[config.mk]
export PLATFORM = ihp-sg13g2
export DESIGN_NAME = dmem_access_ctrl
export DESIGN_NICKNAME = d
export VERILOG_FILES = /design/src/rtl/dmem_access_ctrl_pkg.sv /design/src/rtl/dmem_access_ctrl_timeout_ctr.sv /design/src/rtl/register.sv /design/src/rtl/dmem_access_ctrl.sv
export SDC_FILE = /design/constraint.sdc
export NUM_CORES = 1
export LEC_CHECK = 0
export BUFFER_PORTS_ARGS = -buffer_cell sg13g2_buf_2
export CORE_MARGIN = 17
export CORE_UTILIZATION = 45
export CTS_CLUSTER_DIAMETER = 200
export DETAILED_ROUTE_END_ITERATION = 10
export HOLD_SLACK_MARGIN = 0.15
export PLACE_DENSITY = 0.78
export SETUP_SLACK_MARGIN = 0.05
export SLEW_MARGIN = 40
export SYNTH_ARGS = -nofsm -noshare
export SYNTH_HDL_FRONTEND = slang
export SYNTH_SLANG_ARGS = --single-unit
[constraint.sdc]
create_clock -name clk -period 0.93 [get_ports clk]
set_input_delay 0.093 -clock clk [delete_from_list [all_inputs] [get_ports clk]]
set_output_delay 0.093 -clock clk [all_outputs]
set_load 0.05 [all_outputs]
[src/rtl/dmem_access_ctrl_pkg.sv]
// Shared state encoding, width defaults and address checks for the data-memory
// access controller.
package mem_pkg;
    localparam int DATA_W_DEF = 16;
    localparam int ADDR_W_DEF = 16;

    typedef enum logic [2:0] {
        ST_IDLE  = 3'd0,
        ST_ISSUE = 3'd1,
        ST_WAIT  = 3'd2,
        ST_DONE  = 3'd3,
        ST_DRAIN = 3'd4
    } state_e;

    // Accesses are halfword-wide, so any odd byte address is misaligned.
    function automatic logic is_misaligned(input logic addr_lsb);
        return addr_lsb;
    endfunction
endpackage

[src/rtl/dmem_access_ctrl_timeout_ctr.sv]
// Clear/enable cycle counter that flags the last permitted wait cycle.
module timeout_ctr #(
    parameter int TIMEOUT = 64
) (
    input  logic clk,
    input  logic rst,
    input  logic clr_i,
    input  logic en_i,
    output logic tc_o
);
    localparam int W      = (TIMEOUT > 0) ? $clog2(TIMEOUT + 1) : 1;
    localparam int TC_INT = (TIMEOUT > 0) ? TIMEOUT - 1 : 0;
    localparam logic [W-1:0] TC_VAL = W'(TC_INT);

    logic [W-1:0] cnt_q, cnt_d;

    always_comb begin
        cnt_d = cnt_q;
        if (clr_i) begin
            cnt_d = '0;
        end else if (en_i) begin
            cnt_d = cnt_q + W'(1);
        end
    end

    always_ff @(posedge clk or negedge rst) begin
        if (!rst) begin
            cnt_q <= '0;
        end else begin
            cnt_q <= cnt_d;
        end
    end

    // A zero TIMEOUT means wait forever for the memory.
    if (TIMEOUT > 0) begin : g_tc
        assign tc_o = (cnt_q == TC_VAL);
    end else begin : g_no_tc
        assign tc_o = 1'b0;
    end
endmodule

[src/rtl/register.sv]
// Generic write-enabled flop bank with asynchronous active-low clear.
module register #(
    parameter int W = 16
) (
    input  logic         clk,
    input  logic         rst,
    input  logic         en_i,
    input  logic [W-1:0] d_i,
    output logic [W-1:0] q_o
);
    always_ff @(posedge clk or negedge rst) begin
        if (!rst) begin
            q_o <= '0;
        end else if (en_i) begin
            q_o <= d_i;
        end
    end
endmodule

[src/rtl/dmem_access_ctrl.sv]
// Memory-stage controller: runs one load/store through the multi-cycle data memory
// handshake and stalls the upstream pipeline until the access completes.
module dmem_access_ctrl
    import mem_pkg::*;
#(
    parameter int DATA_W  = DATA_W_DEF,
    parameter int ADDR_W  = ADDR_W_DEF,
    parameter int TIMEOUT = 64
) (
    input  logic              clk,
    input  logic              rst,
    input  logic              EX_memEn,
    input  logic              EX_memWr,
    input  logic [ADDR_W-1:0] EX_addr,
    input  logic [DATA_W-1:0] EX_wdata,
    input  logic              flush,
    output logic              mem_en,
    output logic              mem_wr,
    output logic [ADDR_W-1:0] mem_addr,
    output logic [DATA_W-1:0] mem_wdata,
    input  logic              mem_busy,
    input  logic              mem_done,
    input  logic [DATA_W-1:0] mem_rdata,
    output logic              MEM_stall,
    output logic              MEM_valid,
    output logic [DATA_W-1:0] MEM_readData,
    output logic              MEM_err
);
    localparam int REQ_W = 1 + ADDR_W + DATA_W;

    state_e           state_q, state_d;
    logic             err_q, err_d;
    logic             mem_en_q;
    logic             capture, accept, rd_we, ctr_clr, ctr_en, tmo;
    logic             wr_q;
    logic [REQ_W-1:0] req_q;

    assign capture = (state_q == ST_IDLE) && EX_memEn && !flush;
    assign accept  = mem_en_q && !mem_busy;

    always_comb begin
        state_d = state_q;
        err_d   = err_q;
        rd_we   = 1'b0;
        ctr_clr = 1'b0;
        ctr_en  = 1'b0;
        case (state_q)
            ST_IDLE: begin
                if (capture) begin
                    err_d   = is_misaligned(EX_addr[0]);
                    state_d = err_d ? ST_DONE : ST_ISSUE;
                end
            end
            ST_ISSUE: begin
                // A flush racing an accept still leaves a request in flight to drain.
                if (accept) begin
                    ctr_clr = 1'b1;
                    state_d = flush ? ST_DRAIN : ST_WAIT;
                end else if (flush) begin
                    state_d = ST_IDLE;
                end
            end
            ST_WAIT: begin
                ctr_en = 1'b1;
                if (flush) begin
                    state_d = (mem_done || tmo) ? ST_IDLE : ST_DRAIN;
                end else if (mem_done) begin
                    rd_we   = !wr_q;
                    state_d = ST_DONE;
                end else if (tmo) begin
                    err_d   = 1'b1;
                    state_d = ST_DONE;
                end
            end
            ST_DRAIN: begin
                ctr_en = 1'b1;
                if (mem_done || tmo) begin
                    state_d = ST_IDLE;
                end
            end
            ST_DONE:  state_d = ST_IDLE;
            default:  state_d = ST_IDLE;
        endcase
    end

    always_ff @(posedge clk or negedge rst) begin
        if (!rst) begin
            state_q  <= ST_IDLE;
            err_q    <= 1'b0;
            mem_en_q <= 1'b0;
        end else begin
            state_q  <= state_d;
            err_q    <= err_d;
            mem_en_q <= (state_d == ST_ISSUE);
        end
    end

    register #(.W(REQ_W)) u_req (
        .clk  (clk),
        .rst  (rst),
        .en_i (capture),
        .d_i  ({EX_memWr, EX_addr, EX_wdata}),
        .q_o  (req_q)
    );

    register #(.W(DATA_W)) u_rdata (
        .clk  (clk),
        .rst  (rst),
        .en_i (rd_we),
        .d_i  (mem_rdata),
        .q_o  (MEM_readData)
    );

    timeout_ctr #(.TIMEOUT(TIMEOUT)) u_tmo (
        .clk   (clk),
        .rst   (rst),
        .clr_i (ctr_clr),
        .en_i  (ctr_en),
        .tc_o  (tmo)
    );

    assign wr_q      = req_q[REQ_W-1];
    assign mem_wr    = wr_q;
    assign mem_addr  = req_q[DATA_W +: ADDR_W];
    assign mem_wdata = req_q[DATA_W-1:0];
    assign mem_en    = mem_en_q;

    // The IDLE term looks at live inputs, so hold it low while reset is asserted.
    assign MEM_stall = (rst && capture) || (state_q == ST_ISSUE) ||
                       (state_q == ST_WAIT) || (state_q == ST_DRAIN);
    assign MEM_valid = (state_q == ST_DONE);
    assign MEM_err   = (state_q == ST_DONE) && err_q;
endmodule

==> results of run 1 <==
[logic make-up (layout without fill, tap and decap cells)]
kind of cell           count (synthesis)  after routing  synth area share
buffers and inverters                 12            252            0.0369
AND/OR/NAND/NOR                       43             43            0.0870
flip-flops                            61             61             0.640
AO/OA/AOI/OAI                         10             10            0.0218
XOR/XNOR                               6              6            0.0186
multiplexers                          50             50             0.196
[cell usage in the layout, fill, tap and decap left out, types with 3 or more instances in the layout]
| master | n |
|---|---|
| mux2_2 | 4 |
| buf_1 | 35 |
| nor4_2 | 4 |
| dfrbpq_2 | 4 |
| buf_2 | 120 |
| o21ai_1 | 5 |
| nor3_2 | 3 |
| nand3_1 | 3 |
| mux2_1 | 46 |
| dlygate4sd3_1 | 55 |
| inv_1 | 7 |
| dfrbpq_1 | 57 |
| buf_8 | 28 |
| nor2_1 | 9 |
| nor3_1 | 3 |
| nor2_2 | 3 |
| xnor2_1 | 6 |
| buf_4 | 6 |
[power by group through the flow]
stage	clock network (W)	logic (W)	registers (W)
floorplan	0	0.000907	0.00688
global placement	0	0.00342	0.00543
detailed placement	0	0.00348	0.00546
CTS	0.00223	0.00383	0.00544
global route	0.00237	0.00408	0.00555
finish	0.00221	0.00389	0.00546
[layout make-up]
type                    instances  area, um2  share of cell area
flip-flops and latches         61       3000               0.391
repair buffers                217       2560               0.334
multi-input cells             109       1600               0.209
clock buffers                  28        472              0.0615
inverters                       4       21.8             0.00284
clock inverters                 3       16.3             0.00213
[synthesized netlist by cell type, drive strengths merged]
cell type / count / area (um2)
and2: 3 / 27.2
nor2b: 1 / 9.07
nand2b: 2 / 18.1
xnor2: 6 / 87.1
nor2: 12 / 90.7
nand2: 4 / 32.7
nand3: 3 / 27.2
or2: 2 / 20.0
inv: 4 / 21.8
buf: 8 / 151
a21oi: 2 / 18.1
a21o: 3 / 38.1
nand4: 1 / 10.9
o21ai: 5 / 45.4
nor3: 6 / 61.7
nor4: 5 / 54.4
nand3b: 2 / 25.4
mux2: 50 / 914
or4: 2 / 29.0
dfrbpq: 61 / 2990
[worst paths after layout]
check | startpoint | endpoint | slack [ps] | depth (start not counted)
max in group asynchronous | rst | u_tmo.cnt_q[0]$_DFFE_PN0P_ | 230 | 4
setup reg to reg | state_q[2]$_DFF_PN0_ | u_rdata.q_o[14]$_DFFE_PN0P_ | -180 | 7
setup / recovery | state_q[2]$_DFF_PN0_ | MEM_stall | -320 | 6
hold / removal | rst | u_req.q_o[21]$_DFFE_PN0P_ | 170 | 3
min in group clk | EX_memEn | mem_en$_DFF_PN0_ | 170 | 5
hold reg to reg | err_q$_DFFE_PN0P_ | err_q$_DFFE_PN0P_ | 310 | 2
[registers in the layout, summed over array words and instances (netlist names)]
register,count
u_req.q_o,33
err_q,1
mem_en,1
state_q,3
u_rdata.q_o,16
u_tmo.cnt_q,7
[layer usage]
layer | vias up | global-route usage
Metal1 | 1162 | -
Metal2 | 1006 | 0.261
Metal3 | 57 | 0.127
Metal4 | 0 | 0.00716
Metal5 | - | 0
[worst max-delay path, cell delays in order, from the launching register on]
cell and delay, ps:
dfrbpq_2 210, buf_8 80, xnor2_1 110, or2_1 130, o21ai_1 60, a21o_2 150, buf_8 90
[through the flow]
step / total power (W) / utilization / instances / setup TNS [ps]
6_report: 0.0116 / 0.770 / 422 / -4070
5_1_grt: 0.0120 / 0.770 / 422 / -6770
4_1_cts: 0.0115 / 0.768 / 427 / -4930
3_5_place_dp: 0.00894 / 0.588 / 318 / -1750
3_3_place_gp: 0.00885 / 0.588 / 317 / 0
2_1_floorplan: 0.00778 / - / 182 / -107
[repair_timing]
action / CTS / global route
hold buffers: 55 / 0
pin swaps: 9 / 7
resized for setup: 32 / 15
setup buffers: 32 / 8
endpoints found under the setup margin: 62 / 64
endpoints found under the hold margin: 61 / 0
==> metrics.cfg, run 1 <==
[status]
status=finished with violations
violations=max-fanout violations, negative setup slack

[run]
max_cap_violations=0

[timing]
hold_viol=0
fmax_ghz=0.797
setup_viol=37
min_period_ps=1250
holdWs_ps=167
fin_crit_sh=1.35
drv_fanout=1
rsz0062_at_grt=yes
clock_skew_ps=6.06
drv_slew=0
tightestPinTransition_ps=234
setup_ws_ps=-325
slew_headroom=0.907

[grt]
antenna_found_initial=0
overflow=0
grt_max_degree=17
grt_pass1_wl_um=18500
grt.total_usage=0.0945
first_global_vias=2499

[logic_synthesis]
ys_seq_area_frac=0.640
synthesis.area_um2=4670
syn_nets=237
avgSynthCellArea_um2=25.7
syn_inst=182
synth_seq_cells=61
ys_types=28
yosysWarnings=1

[floorplanning]
row_count=26
fp.coreArea_um2=9950
taps=0
start_util=0.469
io_pins=108
die_h_um=136
dieArea_um2=18500
die_w_um=136

[routing]
drt_iter0_drc=91
vias=2225
wl_um=12200
dr_wl_metal3_um=4610
wl_per_cell_um=28.9
ant_nets=0
dr_wl_metal4_um=501
via_per_inst=5.27
first_pass_iters=4
metal2_length_um=7100
top_layer=Metal4
drc=0

[place]
place_ws_ps=-60.3
gp_congestion=0.519
hpwl_um=7730
port_buffers=107
post_dp_cell_area_um2=5860

[clock_network]
clk_pin_slew_ps=30
clk_path_buf_depth=2
root_buffer=buf_4
numCtsBuffers=17
clock-sinks=61
cts_tree=built
ctsHtreeMaxLevel=4
worstSkewPairLatency_ps=330

[power]
power_frac_seq=0.472
internal-power_w=0.00798
combPwrFrac=0.337
pwr-share-clk=0.191
p_switching_w=0.00358
power.density_nw_per_um2=1510
leakage_nw=227
vdd_drop_max_mv=29.1
switching_share=0.310

[setup_path]
start_kind=register
required_ps=840
setup.worst_path.class=reg -> out
cp-end-kind=output port
worstPathArrival_ps=1160
crit_path_max_fanout=3

[cells_and_area]
fill_cells=371
final_area_um2=7670
nNetsFinal=465
area_delta_synth_final_pct=64.1
n_antenna_cell=0
drive_above_1_share=0.431

[worst_hold_path]
hp-class=in -> async

No activity file was read; power rests on OpenSTA's default activity.
==> run 2: changes to the inputs <==
Settings changed: BUFFER_PORTS_ARGS -buffer_cell sg13g2_buf_2 to -buffer_cell sg13g2_buf_1.
==> run 2 against run 1 <==
Effect of this change: the flow still finishes with violations (max-fanout violations, negative setup slack); largest power group unchanged; first-iteration DRC count rose by 41%; cell count up 0.95%; worst hold slack better by 26 ps; global-route usage fell by 0.18 points; critical endpoint unchanged; sequential power about the same; via count increased by 4.4%; worst setup slack gained 10 ps; clock skew down 3.2 ps.
==> metrics.cfg, run 2 (synthesis gave the netlist of run 1 again) <==
[status]
status=finished with violations
violations=max-fanout violations, negative setup slack

[cells_and_area]
layout_commonest_cell=buf_1
drive_above_1_share=0.221  ; -0.211
area_delta_synth_final_pct=64.9
post-route-util=0.774  ; +0.00346
largest_reg_flops=33  ; unchanged
n_antenna_cell=0  ; unchanged
top_regs=u_req.q_o: 33 flops, u_rdata.q_o: 16 flops, u_tmo.cnt_q: 7 flops
fill_cells=350  ; -5.7%
final_area_um2=7700  ; +0.45%
nNetsFinal=469  ; +0.86%
layout_common_cells=buf_1 (127), dfrbpq_1 (57), dlygate4sd3_1 (57)
regMostFlops=u_req.q_o

[routing]
drt_iter0_drc=128  ; +41%
wl_per_cell_um=28.3  ; -2.0%
first_pass_iters=4  ; unchanged
drc=0  ; unchanged
wl_um=12100  ; -1.1%
vias=2322  ; +4.4%
ant_nets=0  ; unchanged
via_per_inst=5.45  ; +3.4%

[timing]
rsz0062_at_grt=yes
drv_fanout=1  ; unchanged
fmax_ghz=0.804  ; +0.84%
tightestPinTransition_ps=243  ; +8.28 ps
fin_crit_sh=1.34  ; -0.0112
slew_headroom=0.903  ; -0.00330
min_period_ps=1240  ; -10.4 ps
final.setup.tns_ps=-5590  ; -1520 ps
clock_skew_ps=2.89  ; -3.18 ps
hold_viol=0  ; unchanged
drv_slew=0  ; unchanged
setup_ws_ps=-315  ; +10.4 ps
setup_viol=58  ; +57%

[setup_path]
start_kind=register
path_depth=7  ; +1
crit_path_max_fanout=2  ; -1
cp-end-kind=output port
slowest_stage=dfrbpq_2
cp_top_family=buffers and inverters
required_ps=840  ; about the same
rr_worst_depth=7  ; unchanged
worstPathArrival_ps=1150  ; about the same
crit_chain=nor2_2, buf_1, nand3_1, buf_2, inv_2, a21o_2, buf_8
setup.worst_path.class=reg -> out
path_buf_inv=4  ; +2
cpPeakStageDelay_ps=200  ; about the same

[place]
port_buffers=107  ; unchanged
post_dp_cell_area_um2=5870  ; +0.22%
gp_congestion=0.521  ; +0.25%
hpwl_um=7560  ; -2.1%

[floorplanning]
fp.coreArea_um2=9950  ; unchanged
row_count=26  ; unchanged
dieArea_um2=18500  ; unchanged
io_pins=108  ; unchanged
taps=0  ; unchanged
die_h_um=136  ; unchanged
die_w_um=136  ; unchanged
start_util=0.469  ; unchanged

[clock_network]
clock-sinks=61  ; unchanged
clk_pin_slew_ps=30  ; about the same
ctsHtreeMaxLevel=4  ; unchanged
cts_tree=built
worstSkewPairLatency_ps=330  ; about the same
root_buffer=buf_4
clk_path_buf_depth=2  ; unchanged
numCtsBuffers=17  ; unchanged

[run]
max_cap_violations=0  ; unchanged

[power]
vdd_drop_max_mv=14.9  ; -49%
power.density_nw_per_um2=1480  ; -1.7%
leakage_nw=230  ; +1.1%

[worst_hold_path]
hp-class=in -> reg
worstHoldPathCells=6

[grt]
grt.total_usage=0.0926  ; -0.00184
grt_max_degree=17  ; unchanged
grt_pass1_wl_um=18200  ; -1.7%
antenna_found_initial=0  ; unchanged
overflow=0  ; unchanged
first_global_vias=2520  ; +0.84%

run 2: power by group:
| group | total [W] | switching (W) | internal [W] |
|---|---|---|---|
| sequential | 0.00546 | 0.000419 | 0.00504 |
| clock | 0.00221 | 0.000775 | 0.00144 |
| combinational | 0.00375 | 0.00237 | 0.00138 |
run 2: area by class of cell:
cell class / instances / area, um2 / area share
multi-input cells: 109 / 1610 / 0.209
clock inverters: 3 / 16.3 / 0.00212
repair buffers: 221 / 2580 / 0.336
flip-flops and latches: 61 / 3000 / 0.389
clock buffers: 28 / 472 / 0.0613
inverters: 4 / 23.6 / 0.00306
run 2: metal layers:
layer	routed length (um)	global-route usage	up-vias
Metal3	4450	0.123	62
Metal2	7140	0.263	1090
Metal5	0	0	-
Metal4	486	0.00205	0
Metal1	-	-	1170
run 2: worst paths after layout:
kind / from / slack [ps] / endpoint
setup reg to reg: state_q[2]$_DFF_PN0_ / -170 / u_rdata.q_o[12]$_DFFE_PN0P_
hold reg to reg: u_req.q_o[5]$_DFFE_PN0P_ / 310 / u_req.q_o[5]$_DFFE_PN0P_
min in group asynchronous: rst / 400 / u_req.q_o[31]$_DFFE_PN0P_
setup / recovery: state_q[2]$_DFF_PN0_ / -310 / MEM_stall
max in group asynchronous: rst / 270 / u_tmo.cnt_q[4]$_DFFE_PN0P_
hold / removal: flush / 190 / mem_en$_DFF_PN0_
run 2: through the flow:
step	std cells	hold slack (ps)	power [W]	setup WS (ps)
final	426	193	0.0114	-315
after global routing	426	233	0.0119	-391
after CTS	428	158	0.0113	-268
after detailed placement	326	285	0.00876	-34.3
after global placement	326	282	0.00868	2.42
after floorplan	182	149	0.00778	-10.7
run 2: what timing repair did:
action                                 CTS  global route
cloned                                   0             0
setup endpoints to repair               60            75
gates resized for setup                 27            32
hold buffers                            57             0
setup buffers                           14             9
endpoints found under the hold margin   57             0
pin swaps                                5            10
run 2: tightest hold or removal path, stage by stage:
cell     delay (ps)
buf_1            90
nor2_1           70
buf_1            70
nand3_1          50
buf_1            70
o21ai_1          40
